Note: the PDK is modified. The flow below ran on IHP SG13G2 with a modified .lib file, in which the cells' delays, pin capacitances and power were randomly rescaled. The results are therefore not those of the original IHP SG13G2. The other PDK files (.lef, .gds, wire RC) are unchanged.

===== src/rtl/color_pkg.sv =====
// Shared types for the dominant colour detector.
// Colour codes match the HEX display stage encoding.
package color_pkg;

  typedef enum logic [1:0] {
    COLOR_RED   = 2'd0,
    COLOR_GREEN = 2'd1,
    COLOR_BLUE  = 2'd2,
    COLOR_NONE  = 2'd3
  } color_t;

  typedef enum logic [1:0] {
    S_IDLE,
    S_ACCUM,
    S_DRAIN,
    S_DECIDE
  } state_t;

endpackage


===== src/rtl/pixel_classifier.sv =====
// Combinational per-pixel vote: a channel votes only if it beats
// both other channels by at least THRESH.
module pixel_classifier
  import color_pkg::*;
#(
  parameter int THRESH = 16
) (
  input  logic [7:0] r,
  input  logic [7:0] g,
  input  logic [7:0] b,
  output logic       vote_valid,
  output color_t     vote
);

  logic [8:0] r9, g9, b9;
  logic [8:0] rt, gt, bt;
  logic       r_win, g_win, b_win;

  assign r9 = {1'b0, r};
  assign g9 = {1'b0, g};
  assign b9 = {1'b0, b};

  assign rt = r9 + 9'(THRESH);
  assign gt = g9 + 9'(THRESH);
  assign bt = b9 + 9'(THRESH);

  assign r_win = (r9 >= gt) && (r9 >= bt);
  assign g_win = (g9 >= rt) && (g9 >= bt);
  assign b_win = (b9 >= rt) && (b9 >= gt);

  always_comb begin
    vote_valid = 1'b0;
    vote       = COLOR_NONE;
    unique case (1'b1)
      r_win: begin
        vote_valid = 1'b1;
        vote       = COLOR_RED;
      end
      g_win: begin
        vote_valid = 1'b1;
        vote       = COLOR_GREEN;
      end
      b_win: begin
        vote_valid = 1'b1;
        vote       = COLOR_BLUE;
      end
      default: begin
        vote_valid = 1'b0;
        vote       = COLOR_NONE;
      end
    endcase
  end

endmodule


===== src/rtl/dominant_color_detect.sv =====
// Windowed majority vote of dominant RGB channel per pixel.
// Define DOMINANT_HYST_EN to require two equal decisions before main changes.
module dominant_color_detect
  import color_pkg::*;
#(
  parameter int WINDOW    = 64,
  parameter int THRESH    = 16,
  parameter int MIN_VOTES = 8
) (
  input  logic       clk,
  input  logic       reset_n,
  input  logic       start,
  input  logic       pixel_valid,
  output logic       pixel_ready,
  input  logic [7:0] r,
  input  logic [7:0] g,
  input  logic [7:0] b,
  output logic [1:0] main,
  output logic       main_valid,
  output logic       busy
);

  localparam int CW = $clog2(WINDOW + 1);

  state_t          state;
  color_t          main_q;
  color_t          vote;
  color_t          vote_q;
  color_t          winner;
  color_t          raw_win;
  logic            vote_valid;
  logic            vote_vld_q;
  logic            accept;
  logic            last;
  logic [CW-1:0]   pix_cnt;
  logic [CW-1:0]   cnt_r, cnt_g, cnt_b;
  logic [CW-1:0]   top_cnt;
`ifdef DOMINANT_HYST_EN
  color_t          last_winner;
`endif

  pixel_classifier #(.THRESH(THRESH)) u_cls (
    .r          (r),
    .g          (g),
    .b          (b),
    .vote_valid (vote_valid),
    .vote       (vote)
  );

  assign pixel_ready = (state == S_ACCUM);
  assign busy        = (state != S_IDLE);
  assign main        = main_q;
  assign accept      = pixel_valid & pixel_ready;
  assign last        = accept && (pix_cnt == CW'(WINDOW - 1));

  // strict maximum; any tie for the top leaves raw_win at NONE
  always_comb begin
    raw_win = COLOR_NONE;
    top_cnt = '0;
    unique case (1'b1)
      (cnt_r > cnt_g) && (cnt_r > cnt_b): begin
        raw_win = COLOR_RED;
        top_cnt = cnt_r;
      end
      (cnt_g > cnt_r) && (cnt_g > cnt_b): begin
        raw_win = COLOR_GREEN;
        top_cnt = cnt_g;
      end
      (cnt_b > cnt_r) && (cnt_b > cnt_g): begin
        raw_win = COLOR_BLUE;
        top_cnt = cnt_b;
      end
      default: begin
        raw_win = COLOR_NONE;
        top_cnt = '0;
      end
    endcase
    winner = (32'(top_cnt) >= MIN_VOTES) ? raw_win : COLOR_NONE;
  end

  always_ff @(posedge clk or negedge reset_n) begin
    if (!reset_n) begin
      state       <= S_IDLE;
      main_q      <= COLOR_NONE;
      main_valid  <= 1'b0;
      vote_q      <= COLOR_NONE;
      vote_vld_q  <= 1'b0;
      pix_cnt     <= '0;
      cnt_r       <= '0;
      cnt_g       <= '0;
      cnt_b       <= '0;
`ifdef DOMINANT_HYST_EN
      last_winner <= COLOR_NONE;
`endif
    end else begin
      main_valid <= 1'b0;
      if (start) begin
        state      <= S_ACCUM;
        vote_vld_q <= 1'b0;
        pix_cnt    <= '0;
        cnt_r      <= '0;
        cnt_g      <= '0;
        cnt_b      <= '0;
      end else begin
        vote_vld_q <= accept & vote_valid;
        if (accept) begin
          vote_q <= vote;
        end
        if (vote_vld_q) begin
          unique case (vote_q)
            COLOR_RED:   cnt_r <= cnt_r + CW'(1);
            COLOR_GREEN: cnt_g <= cnt_g + CW'(1);
            COLOR_BLUE:  cnt_b <= cnt_b + CW'(1);
            default:     ;
          endcase
        end
        unique case (state)
          S_IDLE: ;
          S_ACCUM: begin
            if (accept) begin
              pix_cnt <= pix_cnt + CW'(1);
            end
            if (last) begin
              state <= S_DRAIN;
            end
          end
          S_DRAIN: state <= S_DECIDE;
          S_DECIDE: begin
            state      <= S_IDLE;
            main_valid <= 1'b1;
`ifdef DOMINANT_HYST_EN
            if (winner == last_winner) begin
              main_q <= winner;
            end
            last_winner <= winner;
`else
            main_q <= winner;
`endif
          end
          default: state <= S_IDLE;
        endcase
      end
    end
  end

endmodule


===== config.mk =====
export PLATFORM = ihp-sg13g2
export DESIGN_NAME = dominant_color_detect
export DESIGN_NICKNAME = d
export VERILOG_FILES = /design/src/rtl/color_pkg.sv /design/src/rtl/pixel_classifier.sv /design/src/rtl/dominant_color_detect.sv
export SDC_FILE = /design/constraint.sdc
export NUM_CORES = 1
export LEC_CHECK = 0
export BUFFER_PORTS_ARGS = -buffer_cell sg13g2_buf_4
export CAP_MARGIN = 10
export CELL_PAD_IN_SITES_DETAIL_PLACEMENT = 0
export CELL_PAD_IN_SITES_GLOBAL_PLACEMENT = 1
export CORE_MARGIN = 30
export CORE_UTILIZATION = 51
export CTS_CLUSTER_DIAMETER = 200
export DETAILED_ROUTE_END_ITERATION = 16
export GPL_TIMING_DRIVEN = 0
export LIB_FILES = /design/modified/sg13g2_stdcell_typ_1p20V_25C.lib
export PLACE_DENSITY = 0.95
export SYNTH_ARGS = -nofsm -noshare
export SYNTH_HDL_FRONTEND = slang
export SYNTH_SLANG_ARGS = --single-unit

===== constraint.sdc =====
create_clock -name clk -period 2.08 [get_ports clk]
set_input_delay 0.104 -clock clk [delete_from_list [all_inputs] [get_ports clk]]
set_output_delay 0.104 -clock clk [all_outputs]
set_load 0.02 [all_outputs]

===== ihp-sg13g2_excerpts/config.mk =====
# From ihp-sg13g2/config.mk (excerpt)
# A value set with ?= is a default, which the design's own settings replace.
export DONT_USE_CELLS += \
sg13g2_lgcp_1 \
sg13g2_sighold \
sg13g2_slgcp_1 \
sg13g2_dfrbp_2
export IO_PLACER_V ?= Metal2
export IO_PLACER_H ?= Metal3
export CORE_MARGIN ?= 17.5
export PLACE_DENSITY ?= 0.65
export MIN_ROUTING_LAYER    ?= Metal2
export MAX_ROUTING_LAYER    ?= Metal5

===== ihp-sg13g2_excerpts/tech.lef =====
# From ihp-sg13g2/lef/sg13g2_tech.lef (excerpt)
LAYER Metal1
  TYPE ROUTING ;
  DIRECTION HORIZONTAL ;
  PITCH 0.42 ;
  WIDTH 0.16 ;
END Metal1
LAYER Metal2
  TYPE ROUTING ;
  DIRECTION VERTICAL ;
  PITCH 0.48 ;
  WIDTH 0.20 ;
END Metal2
LAYER Metal3
  TYPE ROUTING ;
  DIRECTION HORIZONTAL ;
  PITCH 0.42 ;
  WIDTH 0.20 ;
END Metal3
LAYER Metal4
  TYPE ROUTING ;
  DIRECTION VERTICAL ;
  PITCH 0.48 ;
  WIDTH 0.20 ;
END Metal4
LAYER Metal5
  TYPE ROUTING ;
  DIRECTION HORIZONTAL ;
  PITCH 0.42 ;
  WIDTH 0.20 ;
END Metal5
# From ihp-sg13g2/lef/sg13g2_stdcell.lef (excerpt)
SITE CoreSite
  CLASS CORE ;
  SIZE 0.48 BY 3.78 ;
END CoreSite

===== ihp-sg13g2_excerpts/setRC.tcl =====
# From ihp-sg13g2/setRC.tcl (excerpt)
# Resistance in kohm and capacitance in pF, per um of wire. Final timing uses extracted values instead.
set_layer_rc -layer Metal2 -resistance 2.53519E-03 -capacitance 1.69121E-04
set_layer_rc -layer Metal3 -resistance 1.54329E-03 -capacitance 1.82832E-04
set_layer_rc -layer Metal4 -resistance 6.31424E-04 -capacitance 1.66454E-04
set_layer_rc -layer Metal5 -resistance 6.84051E-04 -capacitance 8.57431E-05
set_wire_rc -signal -resistance 2.07259E-03 -capacitance 1.73072E-04
set_wire_rc -clock -resistance 2.48603E-03 -capacitance 1.44812E-04

===== ihp-sg13g2_excerpts/modified/cells.lib =====
/* modified .lib: these are not the original PDK's values */
/* An excerpt, not the whole library; the values are the modified ones that the flow read. It holds,
   for a selection of cell families, the type with the most instances after synthesis of the first
   run. Some cells of the worst setup path after layout of the first run are included. Delay tables
   are given for some arcs of that path, cut to the rows and columns near its slews and loads. Where
   several tables fit an arc's edges, the slowest sets its delay; tables that set no delay on this
   path are left out. Further tables are examples, with their first few index points only. Other
   cells, attributes and tables are omitted. */
/* /design/modified/sg13g2_stdcell_typ_1p20V_25C.lib (modified) */
library (sg13g2_stdcell_typ_1p20V_25C) {
  delay_model : table_lookup;
  capacitive_load_unit (1,pf);
  leakage_power_unit : "1pW";
  time_unit : "1ns";
  voltage_unit : "1V";
  nom_voltage : 1.2;
  power_lut_template (POWER_7x7ds1) {
    variable_1 : input_transition_time;
    variable_2 : total_output_net_capacitance;
  }
  lu_table_template (TIMING_DELAY_7x7ds1) {
    variable_1 : input_net_transition;
    variable_2 : total_output_net_capacitance;
  }
  power_lut_template (passive_POWER_7x1ds1) {
    variable_1 : input_transition_time;
  }
  cell (sg13g2_a21oi_1) {
    area : 9.072;
    cell_leakage_power : 147.675;
    pin (Y) {
      direction : "output";
      function : "!((A1*A2)+B1)";
      timing () {
        related_pin : "B1";
        timing_sense : negative_unate;
        timing_type : combinational;
        when : "(A1 * !A2)";
        cell_fall (TIMING_DELAY_7x7ds1) {
          index_1 ("0.174, 0.3294, 0.6408");
          index_2 ("0.001, 0.0234");
          values ( \
            "0.0561988, 0.156569", \
            "0.0712692, 0.208824", \
            "0.0912007, 0.285435" \
          );
        }
      }
    }
    pin (A1) {
      direction : "input";
      capacitance : 0.00280295;
    }
    pin (A2) {
      direction : "input";
      capacitance : 0.00283603;
    }
    pin (B1) {
      direction : "input";
      capacitance : 0.00267681;
    }
  }
  cell (sg13g2_a221oi_1) {
    area : 14.5152;
    pin (Y) {
      direction : "output";
      function : "!((A1*A2)+(B1*B2)+C1)";
      timing () {
        related_pin : "B2";
        timing_sense : negative_unate;
        timing_type : combinational;
        when : "(A1 * !A2 * B1 * !C1)";
        cell_rise (TIMING_DELAY_7x7ds1) {
          index_1 ("0.0186, 0.0966");
          index_2 ("0.001, 0.0234");
          values ( \
            "0.108409, 0.309969", \
            "0.13763, 0.340966" \
          );
        }
      }
    }
    pin (A1) {
      direction : "input";
      capacitance : 0.00275889;
    }
    pin (A2) {
      direction : "input";
      capacitance : 0.0027923;
    }
    pin (B1) {
      direction : "input";
      capacitance : 0.00271981;
    }
    pin (B2) {
      direction : "input";
      capacitance : 0.00280915;
    }
    pin (C1) {
      direction : "input";
      capacitance : 0.00265599;
    }
  }
  cell (sg13g2_and3_1) {
    area : 12.7008;
    cell_leakage_power : 108.53;
    pin (X) {
      direction : "output";
      function : "(A*B*C)";
      timing () {
        related_pin : "A";
        timing_sense : positive_unate;
        timing_type : combinational;
        cell_rise (TIMING_DELAY_7x7ds1) {
          index_1 ("0.0186, 0.0966, 0.174");
          index_2 ("0.001, 0.0234, 0.039");
          values ( \
            "0.0701223, 0.129096, 0.163387", \
            "0.094926, 0.154298, 0.188814", \
            "0.112982, 0.173552, 0.208085" \
          );
        }
      }
    }
    pin (A) {
      direction : "input";
      capacitance : 0.00202858;
    }
    pin (B) {
      direction : "input";
      capacitance : 0.00201153;
    }
    pin (C) {
      direction : "input";
      capacitance : 0.00201798;
    }
  }
  cell (sg13g2_buf_1) {
    area : 7.2576;
    cell_leakage_power : 91.5631;
    pin (X) {
      direction : "output";
      function : "A";
      timing () {
        related_pin : "A";
        timing_sense : positive_unate;
        timing_type : combinational;
        cell_rise (TIMING_DELAY_7x7ds1) {
          index_1 ("0.0186, 0.0966");
          index_2 ("0.0234, 0.039, 0.0648");
          values ( \
            "0.110702, 0.152535, 0.221586", \
            "0.143259, 0.18516, 0.254102" \
          );
        }
      }
    }
    pin (A) {
      direction : "input";
      capacitance : 0.00255763;
    }
  }
  cell (sg13g2_dfrbpq_1) {
    area : 48.9888;
    cell_leakage_power : 408.413;
    pin (Q) {
      direction : "output";
      function : "IQ";
      timing () {
        related_pin : "CLK";
        timing_sense : non_unate;
        timing_type : rising_edge;
        cell_rise (TIMING_DELAY_7x7ds1) {
          index_1 ("0.0186, 0.0966");
          index_2 ("0.001, 0.0234, 0.039");
          values ( \
            "0.164128, 0.232634, 0.278116", \
            "0.203577, 0.272687, 0.318291" \
          );
        }
      }
    }
    pin (CLK) {
      direction : "input";
      capacitance : 0.00238192;
      internal_power () {
        rise_power (passive_POWER_7x1ds1) {
          index_1 ("0.0186, 0.0966");
          values ( \
            "0.00983165, 0.00948784" \
          );
        }
      }
    }
    pin (D) {
      direction : "input";
      capacitance : 0.00122087;
    }
    pin (RESET_B) {
      direction : "input";
      capacitance : 0.00437453;
    }
    ff (IQ,IQN) {
      clear : "RESET_B'";
      clocked_on : "CLK";
      next_state : "D";
    }
  }
  cell (sg13g2_inv_1) {
    area : 5.4432;
    cell_leakage_power : 56.7029;
    pin (Y) {
      direction : "output";
      function : "!(A)";
      timing () {
        related_pin : "A";
        timing_sense : negative_unate;
        timing_type : combinational;
        cell_rise (TIMING_DELAY_7x7ds1) {
          index_1 ("0.0186, 0.0966, 0.174");
          index_2 ("0.001, 0.0234");
          values ( \
            "0.0187139, 0.0772562", \
            "0.0362484, 0.115915", \
            "0.045008, 0.146537" \
          );
        }
      }
    }
    pin (A) {
      direction : "input";
      capacitance : 0.00255203;
    }
  }
  cell (sg13g2_mux2_1) {
    area : 18.144;
    cell_leakage_power : 327.631;
    pin (X) {
      direction : "output";
      function : "(!S*A0)+(S*A1)";
      timing () {
        related_pin : "A0";
        timing_sense : positive_unate;
        timing_type : combinational;
        cell_rise (TIMING_DELAY_7x7ds1) {
          index_1 ("0.0186, 0.0966");
          index_2 ("0.001, 0.0234, 0.039");
          values ( \
            "0.0653205, 0.123709, 0.160411", \
            "0.0946831, 0.153347, 0.190128" \
          );
        }
      }
    }
    pin (A0) {
      direction : "input";
      capacitance : 0.00300299;
    }
    pin (A1) {
      direction : "input";
      capacitance : 0.00311538;
    }
    pin (S) {
      direction : "input";
      capacitance : 0.00545433;
    }
  }
  cell (sg13g2_nand2b_1) {
    area : 9.072;
    cell_leakage_power : 91.3188;
    pin (Y) {
      direction : "output";
      function : "!(!A_N*B)";
      timing () {
        related_pin : "A_N";
        timing_sense : positive_unate;
        timing_type : combinational;
        cell_rise (TIMING_DELAY_7x7ds1) {
          index_1 ("0.0186, 0.0966");
          index_2 ("0.001, 0.0234");
          values ( \
            "0.0380256, 0.085821", \
            "0.062372, 0.110584" \
          );
        }
      }
      internal_power () {
        related_pin : "B";
        rise_power (POWER_7x7ds1) {
          index_1 ("0.0186, 0.0966, 0.174");
          index_2 ("0.001, 0.0234");
          values ( \
            "0.00236301, 0.00254011", \
            "0.00219568, 0.00238755", \
            "0.00234649, 0.00231776" \
          );
        }
      }
    }
    pin (A_N) {
      direction : "input";
      capacitance : 0.00262335;
    }
    pin (B) {
      direction : "input";
      capacitance : 0.00353968;
    }
  }
  cell (sg13g2_nor2_1) {
    area : 7.2576;
    cell_leakage_power : 63.8511;
    pin (Y) {
      direction : "output";
      function : "!(A+B)";
    }
    pin (A) {
      direction : "input";
      capacitance : 0.00273661;
    }
    pin (B) {
      direction : "input";
      capacitance : 0.00262715;
    }
  }
  cell (sg13g2_nor2b_1) {
    area : 9.072;
    pin (Y) {
      direction : "output";
      function : "!(A+!B_N)";
      timing () {
        related_pin : "A";
        timing_sense : negative_unate;
        timing_type : combinational;
        cell_fall (TIMING_DELAY_7x7ds1) {
          index_1 ("0.0966, 0.174");
          index_2 ("0.001, 0.0234");
          values ( \
            "0.0370481, 0.103018", \
            "0.0468539, 0.132569" \
          );
        }
      }
    }
    pin (A) {
      direction : "input";
      capacitance : 0.00263113;
    }
    pin (B_N) {
      direction : "input";
      capacitance : 0.00203934;
    }
  }
  cell (sg13g2_o21ai_1) {
    area : 9.072;
    cell_leakage_power : 91.1808;
    pin (Y) {
      direction : "output";
      function : "!((A1+A2)*B1)";
      timing () {
        related_pin : "B1";
        timing_sense : negative_unate;
        timing_type : combinational;
        when : "(!A1 * A2)";
        cell_fall (TIMING_DELAY_7x7ds1) {
          index_1 ("0.0966, 0.174, 0.3294");
          index_2 ("0.001, 0.0234");
          values ( \
            "0.0441341, 0.141818", \
            "0.0536266, 0.170846", \
            "0.0657715, 0.215607" \
          );
        }
      }
    }
    pin (A1) {
      direction : "input";
      capacitance : 0.00354013;
    }
    pin (A2) {
      direction : "input";
      capacitance : 0.00350763;
    }
    pin (B1) {
      direction : "input";
      capacitance : 0.00337011;
    }
  }
  cell (sg13g2_or2_1) {
    area : 9.072;
    cell_leakage_power : 109.15;
    pin (X) {
      direction : "output";
      function : "(A+B)";
      timing () {
        related_pin : "A";
        timing_sense : positive_unate;
        timing_type : combinational;
        cell_rise (TIMING_DELAY_7x7ds1) {
          index_1 ("0.0186, 0.0966, 0.174");
          index_2 ("0.001, 0.0234, 0.039");
          values ( \
            "0.0496027, 0.10766, 0.145881", \
            "0.0823068, 0.140825, 0.179092", \
            "0.103397, 0.16268, 0.200912" \
          );
        }
      }
    }
    pin (A) {
      direction : "input";
      capacitance : 0.00229594;
    }
    pin (B) {
      direction : "input";
      capacitance : 0.00213632;
    }
  }
  cell (sg13g2_xnor2_1) {
    area : 14.5152;
    cell_leakage_power : 198.662;
    pin (Y) {
      direction : "output";
      function : "!(A^B)";
      timing () {
        related_pin : "A";
        timing_sense : non_unate;
        timing_type : combinational;
        cell_rise (TIMING_DELAY_7x7ds1) {
          index_1 ("0.0186, 0.0966");
          index_2 ("0.001, 0.0234, 0.039");
          values ( \
            "0.0478686, 0.164045, 0.243185", \
            "0.0721053, 0.192353, 0.271814" \
          );
        }
      }
      internal_power () {
        related_pin : "B";
        rise_power (POWER_7x7ds1) {
          index_1 ("0.0186, 0.0966, 0.174");
          index_2 ("0.001, 0.0234, 0.039");
          values ( \
            "0.00795466, 0.0079216, 0.00774113", \
            "0.00761747, 0.00777512, 0.00773681", \
            "0.00762305, 0.00778906, 0.00773407" \
          );
        }
      }
    }
    pin (A) {
      direction : "input";
      capacitance : 0.00483474;
    }
    pin (B) {
      direction : "input";
      capacitance : 0.00437595;
    }
  }
}

The following results are with the modified .lib, not the original.
======== Word-level counts from Yosys, hierarchy flattened ========
Index checks and enable logic that the tools add are counted.
storage, ports and cells
  bits of input ports ..................... 28
  output and inout port bits .............. 5
  bits in registers ....................... 36
  logic and storage cells ................. 86
operators by class
  $add $sub $neg .......................... 7
  reduce and logical (&&, ||, !) cells .... 24
  $lt $le $gt $ge ......................... 13
  bitwise operators ....................... 3
  eq/ne operators ......................... 7
  mux-type cells .......................... 23
operator list
  operator             number
  $mux 7               12
  $ge 8x9->1           6
  $gt 7x7->1           6
  $add 7x1->7 const B  4
  $add 8x5->9 const B  3
  $pmux 7 s3           1
  $pmux 2 s3           3
  $reduce_and 2->1     7
  $reduce_bool 2->1    7
  $eq 7x6->1 const B   1
  $ge 7x4->1 const B   1
  $logic_and 1x1->1    7
  $eq 2x2->1 const B   3
  $mux 2               3
  $eq 2x1->1 const B   2
  $mux 1               4
  $reduce_bool 4->1    1
  $ne 3x2->1 const B   1
  $reduce_or 3->1      1
  $and 1x1->1          2
  $logic_not 2->1      1
  $not 1->1            1

======== Longest topological paths before layout ========
Gate-level depths: netlist of the first run.
  depth in word-level cells ............... 7
  depth in mapped cells ................... 9
  gate-level depth less buffers ........... 7

======== By module ========
From an unflattened synthesis of the first run, not the netlist that was laid out.
second synthesis, totals
  cell total of the unflattened synthesis .. 442
  area, all modules ....................... 5836.4 um^2
by module, submodules not included
  module                 seq. area each (um^2)  area each (um^2)  cells each  instances
  dominant_color_detect  1763.6                 3821.0            240         1
  pixel_classifier       0.0                    2015.4            202         1

======== Worst setup path before layout of the first run ========
OpenSTA, ideal clock, no wires.
  kind .................................... flip-flop to flip-flop
  start ................................... reg state[0]
  end ..................................... reg vote_vld_q
  required time ........................... 1959 ps
  stages on the path, launching flop included .. 9
  slack ................................... 1052 ps
  buffers on the path ..................... 1
  library setup time ...................... 121 ps
  arrival ................................. 907 ps
  clock period less this slack ............ 1028 ps
  cell sequence ........................... dfrbpq_1 nor2b_2 nand2_1 or2_1 buf_1 or3_1 a21oi_1 a21oi_2 nand2_1
between the ends
  longest elaborated chain between the ends .. 4
ends and longest elaborated chain
  element                   RTL line                      RTL
  start: declaration        dominant_color_detect.sv:25   state_t state;
  start signal: assignment  dominant_color_detect.sv:83   state <= S_IDLE;
  start signal: assignment  dominant_color_detect.sv:98   state <= S_ACCUM;
  start signal: assignment  dominant_color_detect.sv:124  state <= S_DRAIN;
  $eq 2x1->1                dominant_color_detect.sv:50   assign pixel_ready = (state == S_ACCUM);
  named net pixel_ready     dominant_color_detect.sv:14   output logic pixel_ready,
  $and 1x1->1               dominant_color_detect.sv:53   assign accept = pixel_valid & pixel_ready;
  $and 1x1->1               dominant_color_detect.sv:105  vote_vld_q <= accept & vote_valid;
  $mux 1                    dominant_color_detect.sv:97   if (start) begin
  end signal: assignment    dominant_color_detect.sv:105
  end: declaration          dominant_color_detect.sv:32   logic vote_vld_q;
The timed path passes the listed nets, and every way through them passes these cells.
A chain may end at the register's enable or synchronous reset.

======== Final worst setup path of the first run ========
  start ................................... reg cnt_b[4]
  end ..................................... reg main_q[0], in the netlist main[0]
between the ends
  longest elaborated chain between the ends .. 5
  elaborated cells between the ends (all ways) .. 11
  classes of those cells .................. order compare: 5; mux: 3; reduce/logical: 3
ends and longest elaborated chain
  element                               RTL line                                                                               RTL
  start: declaration                    dominant_color_detect.sv:36                                                            logic [CW-1:0] cnt_r, cnt_g, cnt_b;
  start signal: assignment              dominant_color_detect.sv:113                                                           COLOR_BLUE: cnt_b <= cnt_b + CW'(1);
  $gt 7x7->1 (on tied branches)         dominant_color_detect.sv:69, dominant_color_detect.sv:61, dominant_color_detect.sv:65
  $logic_and 1x1->1 (on tied branches)  dominant_color_detect.sv:69, dominant_color_detect.sv:61, dominant_color_detect.sv:65
  $pmux 7 s3                            dominant_color_detect.sv:60                                                            unique case (1'b1)
  $ge 7x4->1                            dominant_color_detect.sv:78                                                            winner = (32'(top_cnt) >= MIN_VOTES) ? raw_win : COLOR_NONE;
  $mux 2 (*)                            dominant_color_detect.sv:78
  end signal: assignment                dominant_color_detect.sv:137                                                           main_q <= winner;
  end: declaration                      dominant_color_detect.sv:26                                                            color_t main_q;
Mark *: on every way between the ends. The rest lies on a longest branch, timed or not.

======== Use of the excerpt's cells after synthesis of the first run ========
instances and area
  cell type         number  total area (um^2)
  nor2_1            47      341.1
  nand2b_1          39      353.8
  dfrbpq_1          36      1763.6
  o21ai_1           31      281.2
  a21oi_1           28      254.0
  inv_1             28      152.4
  xnor2_1           27      391.9
  nor2b_1           20      181.4
  a221oi_1          13      188.7
  or2_1             9       81.6
  buf_1             9       65.3
  and3_1            4       50.8
  mux2_1            2       36.3
  other types (19)  148     1621.5
  all cells         441     5763.8

======== Slew, load and delay along the final worst setup path of the first run ========
With extracted wires. A load is pins plus wire; the timer also models wire resistance, so a delay can differ from the table's value at that load.
start of the path
  kind .................................... flip-flop to flip-flop
  clock arrival at the launching flip-flop .. 0.2149 ns
arc by arc
  cell type  timing arc  edges       input wire delay (ns)  input transition (ns)  fanout  load capacitance (pF)  arc delay (ns)  output arrival (ns)
  dfrbpq_1   CLK->Q      rise->rise  0.0000                 0.0354                 1       0.0047                 0.1838          0.3987
  buf_2      A->X        rise->rise  0.0000                 0.0318                 2       0.0097                 0.0727          0.4715
  buf_1      A->X        rise->rise  0.0001                 0.0301                 8       0.0418                 0.1646          0.6362
  nor2b_1    A->Y        rise->fall  0.0003                 0.1681                 2       0.0090                 0.0763          0.7128
  a221oi_1   B2->Y       fall->rise  0.0001                 0.0527                 2       0.0091                 0.1942          0.9071
  a21oi_1    B1->Y       rise->fall  0.0001                 0.1783                 1       0.0041                 0.0706          0.9778
  nor4_1     B->Y        fall->rise  0.0000                 0.0604                 1       0.0046                 0.1437          1.1215
  o21ai_1    B1->Y       rise->fall  0.0000                 0.1222                 1       0.0046                 0.0640          1.1856
  o21ai_1    A2->Y       fall->rise  0.0000                 0.0474                 1       0.0029                 0.0713          1.2569
  nand2b_1   A_N->Y      rise->rise  0.0000                 0.0590                 1       0.0016                 0.0520          1.3089
end of the path
  arrival ................................. 1.3089 ns
  required time ........................... 2.1760 ns
  slack ................................... 0.8670 ns

The following results are with the modified .lib, not the original.
==> results.yml, run 1 <==
logic_synthesis:
  yosys.cell_types.count: 32
  synth_area_mm2: 0.00576
  yosysWarnings: 1
  yosysTopAreaCell: "dfrbpq_1"
  synth_most_common_cell: "nor2_1"
  synth_seq_cells: 36
  synth_common_cells: "nor2_1 (47), nand2b_1 (39), nand2_1 (38)"
  synth_nets: 469
  synth_area_leaders: "dfrbpq_1 (31%), xnor2_1 (6.8%), nand2b_1 (6.1%)"
  synth_area_per_cell_um2: 13.1
  yosysTopAreaCellShare_pct: 30.6
  synth_flop_cell: "dfrbpq_1"
  synthCells: 441
  seq_area_frac_synth_pct: 30.6
grt:
  antenna_found_initial: 0
  overflow: 0
  grtUsageTotal_pct: 5.52
  grt_max_degree: 9
  grt_pass1_wl_mm: 18.6
  grt_pass1_vias: 3098
sta:
  hold_ws_ps: 108
  drv_slew: 0
  drv_fanout: 0
  fin_crit_sh_pct: 58.3
  setup_ws_ps: 867
  setup-tns-final_ps: 0
  skew_ps: 6.37
  max_slew_margin_pct: 90.8
  tightest_slew_ps: 230
  hold_viol_final: 0
  max_freq_mhz: 824
  fin_crit_ps: 1210
  rsz0062_at_grt: "false"
  finalSetupViolCount: 0
place:
  gp_congestion: 0.479
  pre_cts_ws_ps: 858
  dp_hpwl_mm: 9.11
  portBuffers: 25
worst_setup_path:
  crit_top_cell: "o21ai_1"
  required_ps: 2180
  worstPathCellList: "buf_2 -> buf_1 -> nor2b_1 -> a221oi_1 -> a21oi_1 -> nor4_1 -> o21ai_1 -> o21ai_1 -> nand2b_1"
  ff2ff_setup_slack_ps: 870
  arrival_ps: 1310
  end_kind: "flip-flop"
  critPathMaxFanout: 8
  crit_path_max_incr_delay_ps: 190
  crit_path_start_kind: "flip-flop"
  critPathKind: "reg2reg"
  cp_slowest_cell: "a221oi_1"
floorplan:
  core_area_mm2: 0.0112
  pin_count: 33
  start_util_pct: 51.6
  nWellTaps: 0
  fp.dieH_um: 166
  die_w_um: 166
  num_rows: 28
  dieArea_mm2: 0.0277
worst_hold_path:
  worstHoldPathType: "in2reg"
route:
  via_count: 3119
  ant_nets: 0
  initialDrtViolationCount: 220
  routed_wl_mm: 11.3
  wl_per_cell_um: 22.7
  dr.pass1.iters: 4
  drc: 0
  routed_via_density: 6.26
clock_tree:
  holdBufCountCts: 0
  cts_buffers: 9
  worstSkewPairLatency_ps: 220
  cts.clk_slew.worst_paths_ps: 40
  ctsHtreeMaxLevel: 3
  post_cts_resized: 0
  cts_tree: "built"
  cts_setup_buffers: 0
  cts.sinks: 36
  root_buffer: "buf_4"
  cts_buffer_depth: 2
pwr:
  power.density_cell_area_mw_per_mm2: 219
  p_int_mw: 1.12
  seqPwrFrac_pct: 61.7
  switching_share_pct: 20.4
  p_switching_mw: 0.288
  finalPower_mw: 1.41
  ir_worst_vdd_mv: 2.77
  p_leak_nw: 294
  p_clk_share_pct: 21.1
  combPwrFrac_pct: 17.2
layout:
  nNetsFinal: 524
  drive_gt1_share_pct: 11.6
  antenna-diode-count: 0
  n_fill_cell: 650
  area_growth_pct: 11.5
run_status:
  status: "completed"
flow_run:
  max_cap_violations: 0
## metrics by stage
step | instance area (um2) | cells | utilization, %
final | 6420 | 498 | 57.5
after detailed placement | 6270 | 485 | 56.1
after global placement | 6130 | 466 | 54.8
after global routing | 6420 | 498 | 57.5
after floorplan | 5760 | 441 | -
after CTS | 6420 | 498 | 57.5
## area by class of cell
cell class	instances	area [um2]	share of cell area (%)
Timing Repair Buffer	44	501	7.79
Multi-Input combinational cell	347	3450	53.7
Buffer	30	396	6.16
Sequential cell	36	1760	27.4
Clock buffer	13	160	2.49
Inverter	28	152	2.37
## worst max-delay path: cells and delay by family (launching register included)
family | cells | cell delay [ps]
and+or+nand+nor | 3 | 270
buffers and inverters | 2 | 230
AOI/OAI and AO/OA | 4 | 390
DFF | 1 | 180
## flip-flops by register name, summed over array words and instances (netlist names)
register,flops
cnt_b,7
cnt_g,7
cnt_r,7
pix_cnt,7
main,2
state,2
vote_q,2
main_valid,1
vote_vld_q,1
## routing by layer
layer / GRT usage (%) / wire, um
Metal2: 15.2 / 6370
Metal5: 0 / 27
Metal3: 7.58 / 4440
Metal4: 0.143 / 485
## worst paths after layout
check                            start  cells past startpoint         end
max                           cnt_b[4]                      9     main[0]
min                        pixel_valid                      4  pix_cnt[1]
min reg2reg                    main[1]                      2     main[1]
max in group asynchronous      reset_n                      4  pix_cnt[0]
max reg2reg                   cnt_b[4]                      9     main[0]
min in group asynchronous      reset_n                      2    cnt_b[6]
## power by group through the flow
stage / clock network (mW) / registers [mW] / logic [mW]
final: 0.297 / 0.868 / 0.242
after global routing: 0.339 / 0.870 / 0.264
after CTS: 0.307 / 0.868 / 0.240
after detailed placement: 0 / 0.878 / 0.239
after global placement: 0 / 0.876 / 0.229
after floorplan: 0 / 0.875 / 0.163
## kinds of logic (layout without fill, tap and decap cells)
family	Yosys count	in the layout	share of synthesized area, %
XOR/XNOR	37	37	9.32
multiplexers	2	2	0.630
buffers and inverters	58	115	9.51
AO/OA/AOI/OAI	101	101	18.5
flip-flops	36	36	30.6
AND/OR/NAND/NOR	207	207	31.4
## cells in the final DEF, fill, tap and decap left out, types with 6 or more instances in the layout
cell	instances
a221oi_1	13
dfrbpq_1	36
nand3_1	17
buf_4	41
or2_1	9
buf_2	7
xor2_1	10
buf_1	32
o21ai_1	31
nand3b_1	6
nand2b_1	39
nand4_1	6
buf_8	7
nand2_1	38
a21oi_1	28
a22oi_1	14
inv_1	28
nor2b_1	20
nor4_1	7
xnor2_1	27
nor2_1	47
a21o_1	14
(Power assumes the default switching activity.)
==> run 2, diff against run 1 <==
--- a/config.mk
+++ b/config.mk
@@ -10,12 +10,12 @@
 export CELL_PAD_IN_SITES_DETAIL_PLACEMENT = 0
 export CELL_PAD_IN_SITES_GLOBAL_PLACEMENT = 1
 export CORE_MARGIN = 30
-export CORE_UTILIZATION = 51
+export CORE_UTILIZATION = 42
 export CTS_CLUSTER_DIAMETER = 200
 export DETAILED_ROUTE_END_ITERATION = 16
 export GPL_TIMING_DRIVEN = 0
 export LIB_FILES = /design/modified/sg13g2_stdcell_typ_1p20V_25C.lib
-export PLACE_DENSITY = 0.95
+export PLACE_DENSITY = 0.88
 export SYNTH_ARGS = -nofsm -noshare
 export SYNTH_HDL_FRONTEND = slang
 export SYNTH_SLANG_ARGS = --single-unit
==> constraint.sdc (replaced) <==
create_clock -name clk -period 1.1 [get_ports clk]
set_input_delay 0.055 -clock clk [delete_from_list [all_inputs] [get_ports clk]]
set_output_delay 0.055 -clock clk [all_outputs]
set_load 0.02 [all_outputs]
The following results are with the modified .lib, not the original.
==> results.yml, run 2 (same netlist as run 1, synthesis figures left out) <==
sta:
  setup_ws_ps: -37.1
  max_slew_margin_pct: 92.2
  rsz0062_at_grt: "true"
  fin_crit_sh_pct: 103
  tightest_slew_ps: 194
  max_freq_mhz: 879
  finalSetupViolCount: 1
  hold_viol_final: 0
  fin_crit_ps: 1140
  drv_slew: 0
  setup-tns-final_ps: -37.1
  drv_fanout: 0
  hold_ws_ps: 56.4
  skew_ps: 4.97
route:
  routed_wl_mm: 11.4
  metal4_length_um: 279
  initialDrtViolationCount: 154
  dr.pass1.iters: 4
  via_count: 3142
  ant_nets: 0
  wl_per_cell_um: 22.4
  routed_via_density: 6.17
  wl_metal3_mm: 4.75
  wl_metal2_mm: 6.35
  drc: 0
worst_setup_path:
  rr_worst_depth: 9
  critPathKind: "reg2reg"
  end_kind: "flip-flop"
  ff2ff_setup_slack_ps: -40
  rr_endpoint: "main[0]"
  arrival_ps: 1230
  crit_path_start_kind: "flip-flop"
  critPathMaxFanout: 8
  required_ps: 1190
  r2r_start: "cnt_b[5]"
clock_tree:
  cts_tree: "built"
  ctsHtreeMaxLevel: 3
  worstSkewPairLatency_ps: 220
  cts_buffer_depth: 2
  cts_buffers: 9
  root_buffer: "buf_4"
  cts.clk_slew.worst_paths_ps: 40
  cts.sinks: 36
place:
  placed_area_mm2: 0.00627
  gp_congestion: 0.477
  placed_cells: 486
  dp_hpwl_mm: 9.15
  portBuffers: 25
worst_hold_path:
  hold_end: "pix_cnt[0]"
  hold_depth: 4
  hp-start: "pixel_valid"
  worstHoldPathType: "in2reg"
floorplan:
  die_w_um: 177
  fp.dieH_um: 177
  dieArea_mm2: 0.0314
  core_area_mm2: 0.0132
  num_rows: 30
  start_util_pct: 43.6
  nWellTaps: 0
  pin_count: 33
layout:
  layout_common_cells: "nor2_1 (44), buf_1 (41), nand2b_1 (39)"
  antenna-diode-count: 0
  layout_commonest_cell: "nor2_1"
  fin_cells: 509
  nNetsFinal: 535
  design_area_mm2: 0.00657
  area_growth_pct: 13.9
  drive_gt1_share_pct: 13.9
pwr:
  p_leak_nw: 400
  power.density_cell_area_mw_per_mm2: 406
  ir_worst_vdd_mv: 3.85
grt:
  grt_pass1_wl_mm: 18.3
  antenna_found_initial: 0
  busiest_layer: "Metal2"
  gr-usage-metal3_pct: 7.80
  use_metal4_pct: 0
  overflow: 0
  grt_pass1_vias: 3083
  grt_max_degree: 9
  grtUsageTotal_pct: 4.94
  grt_use_metal2_pct: 12.5
flow_run:
  max_cap_violations: 0
run_status:
  status: "complete, but fails checks"
  violations: "setup timing"
run 2: metrics by stage:
stage | utilization (%) | power (mW) | setup slack [ps]
global placement | 46.3 | 2.09 | 6.50
CTS | 48.9 | 2.68 | -18.7
finish | 49.7 | 2.67 | -37.1
detailed placement | 47.4 | 2.11 | -71.4
global route | 49.7 | 2.77 | -140
floorplan | - | 1.96 | 71.5
run 2: how the worst max path moves through the flow:
stage               startpoint          to  depth (start not counted)
floorplan             state[0]  vote_vld_q                          8
global placement      cnt_b[0]    cnt_b[6]                          7
detailed placement        r[5]  vote_vld_q                         10
CTS                   cnt_b[5]     main[0]                          9
global route          cnt_r[0]     main[0]                          8
finish                cnt_b[5]     main[0]                          9
run 2: area by class of cell:
cell class	count	area (um2)
fill	827	6660
sequential	36	1770
clock buffer	13	160
buffer	29	415
timing repair buffer	56	591
inverter	28	152
multi-input combinational	347	3470
run 2: repair_timing:
action                     in CTS  in global routing
gates resized for setup         5                 11
setup endpoints to repair       8                 13
setup buffers                   2                  9
pin swaps                       2                  5
hold buffers                    0                  0
run 2: power breakdown:
group          switching, mW  internal [mW]
Sequential            0.0264           1.62
Combinational          0.234          0.227
Clock                  0.286          0.275
run 2: critical path: stages, from the launching register on:
cell and delay, ps:
dfrbpq_1 180, buf_2 70, buf_2 110, nand2b_1 70, a221oi_1 170, a21oi_1 70, nor4_1 140, o21ai_1 70
o21ai_1 80, nand2b_1 60
run 2: metal layers:
| metal | share of wire [%] | vias to the layer above |
|---|---|---|
| Metal5 | 0.088 | - |
| Metal4 | 2.4 | 3 |
| Metal3 | 42 | 68 |
| Metal2 | 56 | 1413 |
| Metal1 | - | 1658 |
==> run 3, diff against run 2 <==
--- a/config.mk
+++ b/config.mk
@@ -5,14 +5,14 @@
 export SDC_FILE = /design/constraint.sdc
 export NUM_CORES = 1
 export LEC_CHECK = 0
-export BUFFER_PORTS_ARGS = -buffer_cell sg13g2_buf_4
 export CAP_MARGIN = 10
 export CELL_PAD_IN_SITES_DETAIL_PLACEMENT = 0
 export CELL_PAD_IN_SITES_GLOBAL_PLACEMENT = 1
 export CORE_MARGIN = 30
-export CORE_UTILIZATION = 42
+export CORE_UTILIZATION = 45
 export CTS_CLUSTER_DIAMETER = 200
 export DETAILED_ROUTE_END_ITERATION = 16
+export DONT_BUFFER_PORTS = 1
 export GPL_TIMING_DRIVEN = 0
 export LIB_FILES = /design/modified/sg13g2_stdcell_typ_1p20V_25C.lib
 export PLACE_DENSITY = 0.88
The following results are with the modified .lib, not the original.
==> results.yml, run 3 (same netlist as run 1, synthesis figures left out) <==
layout:
  regArea_mm2: 0.00177
  drive_gt1_share_pct: 10.3
  layout_commonest_cell: "nor2_1"
  multi_input_area_mm2: 0.00350
  layout_common_cells: "nor2_1 (44), buf_1 (39), nand2b_1 (39)"
  n_fill_cell: 759
  fin_cells: 486
  design_area_mm2: 0.00630
  nNetsFinal: 512
  antenna-diode-count: 0
  area_growth_pct: 9.35
worst_setup_path:
  rr_endpoint: "main[0]"
  r2r_start: "cnt_r[0]"
  critPathMaxFanout: 4
  end_kind: "flip-flop"
  crit_path_start_kind: "flip-flop"
  critPathKind: "reg2reg"
  required_ps: 1200
  ff2ff_setup_slack_ps: -10
  rr_worst_depth: 8
  arrival_ps: 1210
grt:
  antenna_found_initial: 0
  grtUsageTotal_pct: 5.05
  overflow: 0
  grt_max_degree: 37
  grt_pass1_wl_mm: 18.2
  grt_pass1_vias: 3093
sta:
  setup_ws_ps: -14.3
  fin_crit_sh_pct: 101
  rsz0062_at_grt: "true"
  setup-tns-final_ps: -14.3
  drv_fanout: 1
  tightest_slew_ps: 196
  finalSetupViolCount: 1
  max_slew_margin_pct: 92.2
  max_freq_mhz: 897
  fin_crit_ps: 1110
  skew_ps: 6.35
  hold_viol_final: 0
  drv_slew: 0
clock_tree:
  cts_buffers: 9
  worstSkewPairLatency_ps: 220
  root_buffer: "buf_4"
  cts_tree: "built"
  cts_buffer_depth: 2
  cts.sinks: 36
  ctsHtreeMaxLevel: 3
  cts.clk_slew.worst_paths_ps: 40
place:
  placed_area_mm2: 0.00587
  portBuffers: 0
  gp_congestion: 0.480
  dp_hpwl_mm: 8.68
  pre_cts_ws_ps: -69.2
  placed_cells: 455
route:
  drc: 0
  dr.pass1.iters: 4
  initialDrtViolationCount: 138
  via_count: 3015
  wl_per_cell_um: 23.0
  routed_wl_mm: 11.2
  ant_nets: 0
  routed_via_density: 6.20
floorplan:
  die_w_um: 173
  core_area_mm2: 0.0124
  pin_count: 33
  num_rows: 29
  fp.dieH_um: 173
  start_util_pct: 46.6
  dieArea_mm2: 0.0300
  nWellTaps: 0
run_status:
  status: "complete, but fails checks"
  violations: "fanout limit, setup timing"
worst_hold_path:
  hold_end: "pix_cnt[3]"
  hp-start: "pixel_valid"
  worstHoldPathType: "in2reg"
  hold_depth: 5
pwr:
  power.density_cell_area_mw_per_mm2: 417
  p_leak_nw: 363
  ir_worst_vdd_mv: 3.48
flow_run:
  max_cap_violations: 0
-- run 3: cell type report --
cell class / instances / area share [%]
multi-input cells: 347 / 55.6
flip-flops and latches: 36 / 28.1
plain buffers: 29 / 6.45
repair buffers: 33 / 4.95
clock buffers: 13 / 2.53
inverters: 28 / 2.42
-- run 3: worst max path at each step --
| stage | from | end |
|---|---|---|
| 3_5_place_dp | cnt_b[4] | main[0] |
| 2_1_floorplan | state[0] | vote_vld_q |
| 4_1_cts | cnt_r[1] | main[0] |
| 3_3_place_gp | state[0] | vote_vld_q |
| 5_1_grt | cnt_r[0] | main[0] |
| 6_report | cnt_r[0] | main[0] |
-- run 3: routing by layer --
layer | GRT usage [%] | up-vias | part of all wire (%) | routed length, um
Metal1 | - | 1608 | - | -
Metal2 | 12.9 | 1354 | 57 | 6350
Metal3 | 7.88 | 53 | 41 | 4580
Metal4 | 0 | 0 | 2.4 | 270
Metal5 | 0 | - | 0 | 0
-- run 3: critical path, stage by stage, from the launching register on --
cell and delay (ps):
dfrbpq_2 200, buf_8 70, nor2b_1 60, a221oi_1 190, o21ai_1 90, a21o_1 130, a21o_1 130, o21ai_1 70
nand2b_1 50
-- run 3: repair_timing --
| item | CTS | global route |
|---|---|---|
| setup buffers | 5 | 12 |
| hold buffers | 1 | 2 |
| endpoints found under the setup margin | 9 | 14 |
| gates resized for setup | 8 | 12 |
| hold endpoints to repair | 38 | 36 |
| pin swaps | 5 | 14 |
-- run 3: report_power, final --
part           total (mW)  internal (mW)  switching (mW)
logic               0.416          0.206           0.209
registers            1.64           1.62          0.0257
clock network       0.570          0.275           0.294
total                2.63           2.10           0.529
-- run 3: through the flow --
step | hold slack [ps] | utilization [%] | power, mW
global route | 87.1 | 51.0 | 2.75
CTS | -60.5 | 49.3 | 2.61
detailed placement | 177 | 47.4 | 2.03
global placement | 179 | 46.6 | 2.02
finish | 92.1 | 51.0 | 2.63
floorplan | 157 | - | 1.96
